`src/rtl/shift_right_serializer_pkg.sv`:
```
// rtl/shift_right_serializer_pkg.sv - shared state type and counter-width helper for serializers
package shift_right_serializer_pkg;

  typedef enum logic {
    IDLE  = 1'b0,
    SHIFT = 1'b1
  } ser_state_t;

  function automatic int cnt_width(input int width);
    return (width <= 2) ? 1 : $clog2(width);
  endfunction

endpackage

```
`src/rtl/shift_right_stage.sv`:
```
// rtl/shift_right_stage.sv - WIDTH-bit register with load / zero-fill right shift / hold
module shift_right_stage #(
  parameter int WIDTH = 3
) (
  input  logic             clk,
  input  logic             rst,
  input  logic             load,
  input  logic             shift,
  input  logic [WIDTH-1:0] d,
  output logic [WIDTH-1:0] q
);

  // Load has priority so a back-to-back word replaces the final shift.
  always_ff @(posedge clk or posedge rst) begin
    if (rst) begin
      q <= '0;
    end else if (load) begin
      q <= d;
    end else if (shift) begin
      q <= {1'b0, q[WIDTH-1:1]};
    end
  end

endmodule

```
`src/rtl/shift_right_serializer.sv`:
```
// rtl/shift_right_serializer.sv - parallel-load, LSB-first serializer with valid/ready load port
module shift_right_serializer
  import shift_right_serializer_pkg::*;
#(
  parameter int WIDTH = 3,
  parameter int CNT_W = cnt_width(WIDTH)
) (
  input  logic             clk,
  input  logic             rst,
  input  logic             load_valid,
  input  logic [WIDTH-1:0] load_data,
  output logic             load_ready,
  input  logic             shift_en,
  output logic             ser_out,
  output logic             ser_valid,
  output logic             ser_last,
  output logic [WIDTH-1:0] q
);

  localparam logic [CNT_W-1:0] LAST_IDX = CNT_W'(WIDTH - 1);

  ser_state_t       state, state_d;
  logic [CNT_W-1:0] cnt, cnt_d;
  logic             in_shift;
  logic             cnt_zero;
  logic             load_fire;
  logic             shift_fire;

  assign in_shift   = (state == SHIFT);
  assign cnt_zero   = (cnt == '0);
  assign ser_valid  = in_shift;
  assign ser_last   = in_shift & cnt_zero;
  assign ser_out    = q[0];
  assign load_ready = ~rst & (~in_shift | (ser_last & shift_en));
  assign load_fire  = load_valid & load_ready;
  assign shift_fire = in_shift & shift_en;

  // On the final bit without a new word, the shift clears the only remaining bit.
  shift_right_stage #(
    .WIDTH(WIDTH)
  ) u_stage (
    .clk  (clk),
    .rst  (rst),
    .load (load_fire),
    .shift(shift_fire),
    .d    (load_data),
    .q    (q)
  );

  always_ff @(posedge clk or posedge rst) begin
    if (rst) begin
      state <= IDLE;
      cnt   <= '0;
    end else begin
      state <= state_d;
      cnt   <= cnt_d;
    end
  end

  always_comb begin
    state_d = state;
    cnt_d   = cnt;
    if (load_fire) begin
      state_d = SHIFT;
      cnt_d   = LAST_IDX;
    end else if (shift_fire) begin
      if (cnt_zero) begin
        state_d = IDLE;
      end else begin
        cnt_d = cnt - CNT_W'(1);
      end
    end
  end

endmodule

```
`config.mk`:
```
export PLATFORM = asap7
export DESIGN_NAME = shift_right_serializer
export DESIGN_NICKNAME = d
export VERILOG_FILES = /design/src/rtl/shift_right_serializer_pkg.sv /design/src/rtl/shift_right_stage.sv /design/src/rtl/shift_right_serializer.sv
export SDC_FILE = /design/constraint.sdc
export NUM_CORES = 1
export LEC_CHECK = 0
export ABC_AREA = 1
export BUFFER_PORTS_ARGS = -buffer_cell BUFx2_ASAP7_75t_R
export CAP_MARGIN = 10
export CORE_AREA = 1 1 5.1 5.3
export CORNER = WC
export DETAILED_ROUTE_END_ITERATION = 16
export DIE_AREA = 0 0 6.1 6.3
export MAX_ROUTING_LAYER = M5
export PLACE_DENSITY = 0.64
export RECOVER_POWER = 25
export SYNTH_ARGS = -nofsm -noshare
export SYNTH_HDL_FRONTEND = slang
export SYNTH_SLANG_ARGS = --single-unit
```
`constraint.sdc`:
```
# times in ps, capacitances in fF
create_clock -name clk -period 354 [get_ports clk]
set_input_delay 35.4 -clock clk [delete_from_list [all_inputs] [get_ports clk]]
set_output_delay 35.4 -clock clk [all_outputs]
set_load 3 [all_outputs]
```
## Word level (Yosys, flattened, before mapping)

Index checks and enable logic that the tools add are counted.

| word-level totals | value |
|---|---|
| bits in registers | 6 |
| latch bits | 0 |
| memory bits (writable) | 0 |
| ROM bits | 0 |
| input bits | 7 |
| output and inout bits | 7 |
| word-level logic and storage cells | 26 |
| memories | 0 |

| operators by class | value |
|---|---|
| add/subtract/negate cells | 1 |
| multiply operators | 0 |
| divide/modulo/power cells | 0 |
| $lt $le $gt $ge | 0 |
| equality and inequality tests | 1 |
| shifts and indexed selects | 0 |
| muxes and demuxes | 8 |
| bitwise gates (word level) | 8 |
| reductions and logical operators | 5 |

Operators with widths:

| cell | count |
|---|---|
| two-way mux 2 bit | 3 |
| two-way mux 3 bit | 2 |
| bitwise AND 1 bit | 5 |
| AND reduction 2 bit | 2 |
| nonzero test 2 bit | 2 |
| two-way mux 1 bit | 3 |
| zero test 2 bit | 1 |
| != test 2 x 1 -> 1 bit, second input constant | 1 |
| NOT 1 bit | 2 |
| subtractor 2 x 1 -> 2 bit, second input constant | 1 |
| OR 1 bit | 1 |

## Depth between registers and ports, before layout

| logic depth | value |
|---|---|
| depth in word-level cells | 8 |
| depth in mapped cells | 5 |
| depth with buffers taken out | 5 |

## Hierarchy

Synthesis repeated with hierarchy kept, for this count alone.

| second synthesis, totals | value |
|---|---|
| cell total of the unflattened synthesis | 48 |
| area total of the unflattened synthesis | 6.080 sq um |

Modules (own cells, without submodules):

| module | times used | cells each | area each (sq um) | seq. area each (sq um) |
|---|---|---|---|---|
| shift_right_serializer | 1 | 25 | 3.208 | 1.137 |
| shift_right_stage | 1 | 23 | 2.872 | 1.137 |

## Worst setup path after synthesis

No wires, ideal clock.

| timing path | value |
|---|---|
| path type | reg-to-reg |
| start point | reg state, in the netlist ser_valid |
| end point | reg cnt[0] |
| setup time | 35.3 ps |
| data arrival time | 269.4 ps |
| required time | 318.7 ps |
| setup slack | 49.3 ps |
| stages on the path, launching flop included | 5 |
| buffers on the path | 0 |
| period minus slack after synthesis | 304.7 ps |
| cell sequence | DFFASRHQNx1 INVx4 OAI21x1 NAND3x2 AND3x2 |

| between the ends | value |
|---|---|
| cells in the longest elaborated chain, start to end | 7 |
| elaborated cells between the ends (all ways) | 11 |
| classes of those cells | eq/ne: 1; mux: 1; bitwise: 7; reduce/logical: 2 |

Ends and longest elaborated chain:

| item | RTL line | text |
|---|---|---|
| start, declared | shift_right_serializer.sv:22 | `ser_state_t state, state_d;` |
| start signal, assigned | shift_right_serializer.sv:55 | `state <= state_d;` |
| bitwise AND 1 bit | shift_right_serializer.sv:32 | `assign ser_last = in_shift & cnt_zero;` |
| bitwise AND 1 bit | shift_right_serializer.sv:34 | `assign load_ready = ~rst & (~in_shift \| (ser_last & shift_en));` |
| OR 1 bit | shift_right_serializer.sv:34 |  |
| bitwise AND 1 bit | shift_right_serializer.sv:34 |  |
| bitwise AND 1 bit | shift_right_serializer.sv:35 | `assign load_fire = load_valid & load_ready;` |
| != test 2 x 1 -> 1 bit (no source line) / nonzero test 2 bit (equally long branches) | n/a |  |
| AND reduction 2 bit (no source line) | n/a |  |
| end signal, assigned | shift_right_serializer.sv:56 | `cnt <= cnt_d;` |
| end, declared | shift_right_serializer.sv:23 | `logic [CNT_W-1:0] cnt, cnt_d;` |

Parallel ways exist; a longest one is shown, timed or not.
A chain may end at the register's enable or synchronous reset.

## Final worst setup path

| timing path | value |
|---|---|
| start point | reg cnt[1] |
| end point | out load_ready |

| between the ends | value |
|---|---|
| cells in the longest elaborated chain, start to end | 5 |

Ends and longest elaborated chain:

| item | RTL line | text |
|---|---|---|
| zero test 2 bit | shift_right_serializer.sv:30 | `assign cnt_zero = (cnt == '0);` |
| bitwise AND 1 bit | shift_right_serializer.sv:32 |  |
| bitwise AND 1 bit | shift_right_serializer.sv:34 |  |
| OR 1 bit | shift_right_serializer.sv:34 |  |
| bitwise AND 1 bit | shift_right_serializer.sv:34 |  |
| end, declared | shift_right_serializer.sv:12 | `output logic load_ready,` |

Every way passes these cells.

==> flow_metrics.py <==
metrics = {
    "drt": {
        "ant_nets": 0,
        "first_pass_iters": 2,
        "m2_length_um": 41,
        "vias": 409,
        "routed_via_density": 4.35,
        "postRouteWirelength_um": 104,
        "drt_iter0_markers": 7,
        "wl_m4_um": 10,
        "drc": 0,
        "wl_m3_um": 46,
        "wire_per_inst_um": 1.11,
    },
    "timing": {
        "tns_ps": 0,
        "setup_violations": 0,
        "drv_slew": 0,
        "max_freq_ghz": 3.00,
        "skew_ps": 1.41,
        "grt_setup_unrepaired": "false",
        "hold_ws_ps": 8.67,
        "worstMarginPinSlew_ps": 138,
        "final_hold_viol_count": 0,
        "slew_headroom_pct": 56.8,
        "period_needed_ps": 334,
        "finalCritPeriodShare_pct": 94.3,
    },
    "power": {
        "p_switching_uw": 48.5,
        "max-vdd-ir-drop_mv": 3.34,
        "p_seq_share_pct": 30.3,
        "switching_share_pct": 44.0,
        "leakagePower_nw": 68.1,
        "p_per_area_nw_per_um2": 13600,
        "p_comb_share_pct": 58.6,
        "p_int_uw": 61.6,
        "clock_power_share_pct": 11.1,
    },
    "clock_network": {
        "clk_latency_ps": 52,
        "cts_max_level": 1,
        "cts_buffers": 3,
        "clock_path_buffers": 2,
        "clkTransAtPathRegs_ps": 20,
        "root_buffer": "BUFx2",
        "cts_resized": 0,
        "cts_tree": "done",
        "clock-sinks": 6,
    },
    "worst_setup_path": {
        "cp-start-kind": "flop",
        "cp.required_ps": 319,
        "cp_cell_sequence": "NAND2x2 -> OAI21x1 -> AND2x4 -> BUFx2",
        "crit_type": "flop to output port",
        "cp_slowest_cell": "DFFASRHQNx1",
        "crit_path_max_fanout": 3,
        "crit_arrival_ps": 298,
        "setup.worst_path.end_class": "output port",
        "cpPeakStageDelay_ps": 109,
        "crit_family": "flip-flops",
        "path_buf_inv": 1,
    },
    "logic_synthesis": {
        "netlist_area_um2": 5.64,
        "yosysTopAreaCell": "DFFASRHQNx1",
        "synth_area_leaders": "DFFASRHQNx1 40%, OAI21x1 10%, NAND2x1 7.8%, NOR2x1 7.8%, NAND3x2 5.2%",
        "yosysTopAreaCellShare_pct": 40.3,
        "synth.distinct_cells": 17,
        "avgSynthCellArea_um2": 0.141,
        "synthesis.instances": 40,
        "ys_ff_latch": 6,
        "ys_warn_count": 1,
        "seq_area_frac_synth_pct": 40.3,
    },
    "finish": {
        "syn_to_final_growth_pct": 43.9,
        "final.fill_count": 104,
        "final_core_util_pct": 49.5,
        "n_antenna_cell": 0,
        "drive_gt1_share_pct": 42.2,
        "nNetsFinal": 73,
    },
    "floorplan": {
        "start_util_pct": 34.4,
        "ios": 14,
        "fp.dieH_um": 6.30,
        "core_area_um2": 16.4,
        "num_rows": 15,
        "fp.dieW_um": 6.10,
        "die_area_um2": 38.4,
    },
    "global_route": {
        "grt.overflow.total": 0,
        "track_usage_pct": 4.74,
        "grt_pass1_vias": 403,
        "grt_pass1_wl_um": 168,
        "grt_max_degree": 9,
    },
    "place": {
        "gp_congestion": 0.523,
        "io_buffers": 13,
        "dp_hpwl_um": 84.1,
    },
    "worst_hold_path": {
        "hp-class": "input port to flop",
    },
    "job": {
        "cap_violations": 0,
    },
    "outcome": {
        "status": "finished clean",
    },
}
## sequential cells by signal, summed over array words and instances (netlist names)
signal,count
ser_valid,1
cnt,2
u_stage.q,3
## worst reg2reg max path, stage by stage, from the launching register on
cell and delay [ps]:
DFFASRHQNx1 109, NAND2x2 38, OAI21x1 26, BUFx3 37, NAND3x2 34, AND3x2 57
## through the flow
stage          instances  setup slack (ps)  instance area (um^2)  total power, mW
2_1_floorplan         45              49.3                  5.86           0.0802
3_3_place_gp          87              42.8                  7.61           0.0933
3_5_place_dp          87              34.2                  7.61           0.0934
4_1_cts               92              2.35                  7.98            0.107
5_1_grt               94              12.2                  8.12            0.115
6_report              94              20.2                  8.12            0.110
## what timing repair did
action / 4_1_cts / 5_1_grt
pin swaps: 0 / 1
setup endpoints to repair: 1 / 1
hold buffers: 1 / 0
setup buffers: 1 / 2
hold endpoints to repair: 3 / 0
## kinds of logic (layout without fill, tap and decap cells)
family / Yosys count / count (layout) / synth area share, %
XOR/XNOR: 1 / 1 / 2.84
AO/OA/AOI/OAI: 8 / 8 / 18.3
flip-flops: 6 / 6 / 40.3
buffers and inverters: 9 / 28 / 8.53
other: 1 / 6 / 0.775
AND/OR/NAND/NOR: 15 / 15 / 29.2
## routing by layer
| layer | track usage, % | vias up | share of wire [%] |
|---|---|---|---|
| M1 | - | 163 | - |
| M2 | 8.45 | 214 | 39 |
| M3 | 5.45 | 21 | 44 |
| M4 | 2.18 | 11 | 9.6 |
| M5 | 2.29 | 0 | 3.8 |
| M6 | - | 0 | 0 |
| M7 | - | - | 0 |
## final cells by class
type | instances | area (um^2) | area share [%]
multi-input combinational | 24 | 2.84 | 35.0
sequential | 6 | 2.27 | 28.0
timing repair buffer | 17 | 1.25 | 15.4
tap | 30 | 0.875 | 10.8
inverter | 8 | 0.394 | 4.85
tie | 6 | 0.262 | 3.23
clock buffer | 3 | 0.219 | 2.69
## synthesized netlist by cell type
cell type	n
DFFASRHQNx1	6
INVx1	6
NAND2x1	5
NOR2x1	5
OAI21x1	5
AOI21x1	2
AND2x4	1
AND3x1	1
AND3x2	1
BUFx2	1
INVx2	1
INVx4	1
NAND2x2	1
NAND3x2	1
OA31x2	1
TIEHIx1	1
XOR2x2	1
## placed cells by master, fill, tap and decap left out
| cell type | n |
|---|---|
| DFFASRHQNx1 | 6 |
| NAND2x1 | 5 |
| XOR2x2 | 1 |
| AND3x1 | 1 |
| NAND2x2 | 1 |
| AND2x4 | 1 |
| AOI21x1 | 2 |
| OA31x2 | 1 |
| NOR2x1 | 5 |
| OAI21x1 | 5 |
| BUFx2 | 19 |
| TIEHIx1 | 6 |
| NAND3x2 | 1 |
| INVx4 | 1 |
| AND3x2 | 1 |
| INVx1 | 7 |
| BUFx3 | 1 |
## worst paths after layout
check	start	cells past startpoint	to	slack [ps]
max in group asynchronous	rst	3	cnt[1]$_DFFE_PP0P_	276
max reg2reg	cnt[1]$_DFFE_PP0P_	5	cnt[0]$_DFFE_PP0P_	25
min reg2reg	cnt[1]$_DFFE_PP0P_	1	cnt[1]$_DFFE_PP0P_	93
max	cnt[1]$_DFFE_PP0P_	4	load_ready	20
min	load_data[2]	3	u_stage.q[2]$_DFFE_PP0P_	9
min in group asynchronous	rst	3	u_stage.q[2]$_DFFE_PP0P_	43
## power by group through the flow
stage	Sequential, mW	Combinational (mW)	Clock [mW]
4_1_cts	0.0335	0.0612	0.0127
6_report	0.0334	0.0645	0.0122
3_5_place_dp	0.0343	0.0591	0
3_3_place_gp	0.0341	0.0592	0
5_1_grt	0.0338	0.0677	0.0131
2_1_floorplan	0.0337	0.0465	0
Note: power is estimated with default switching activity, not from simulation.
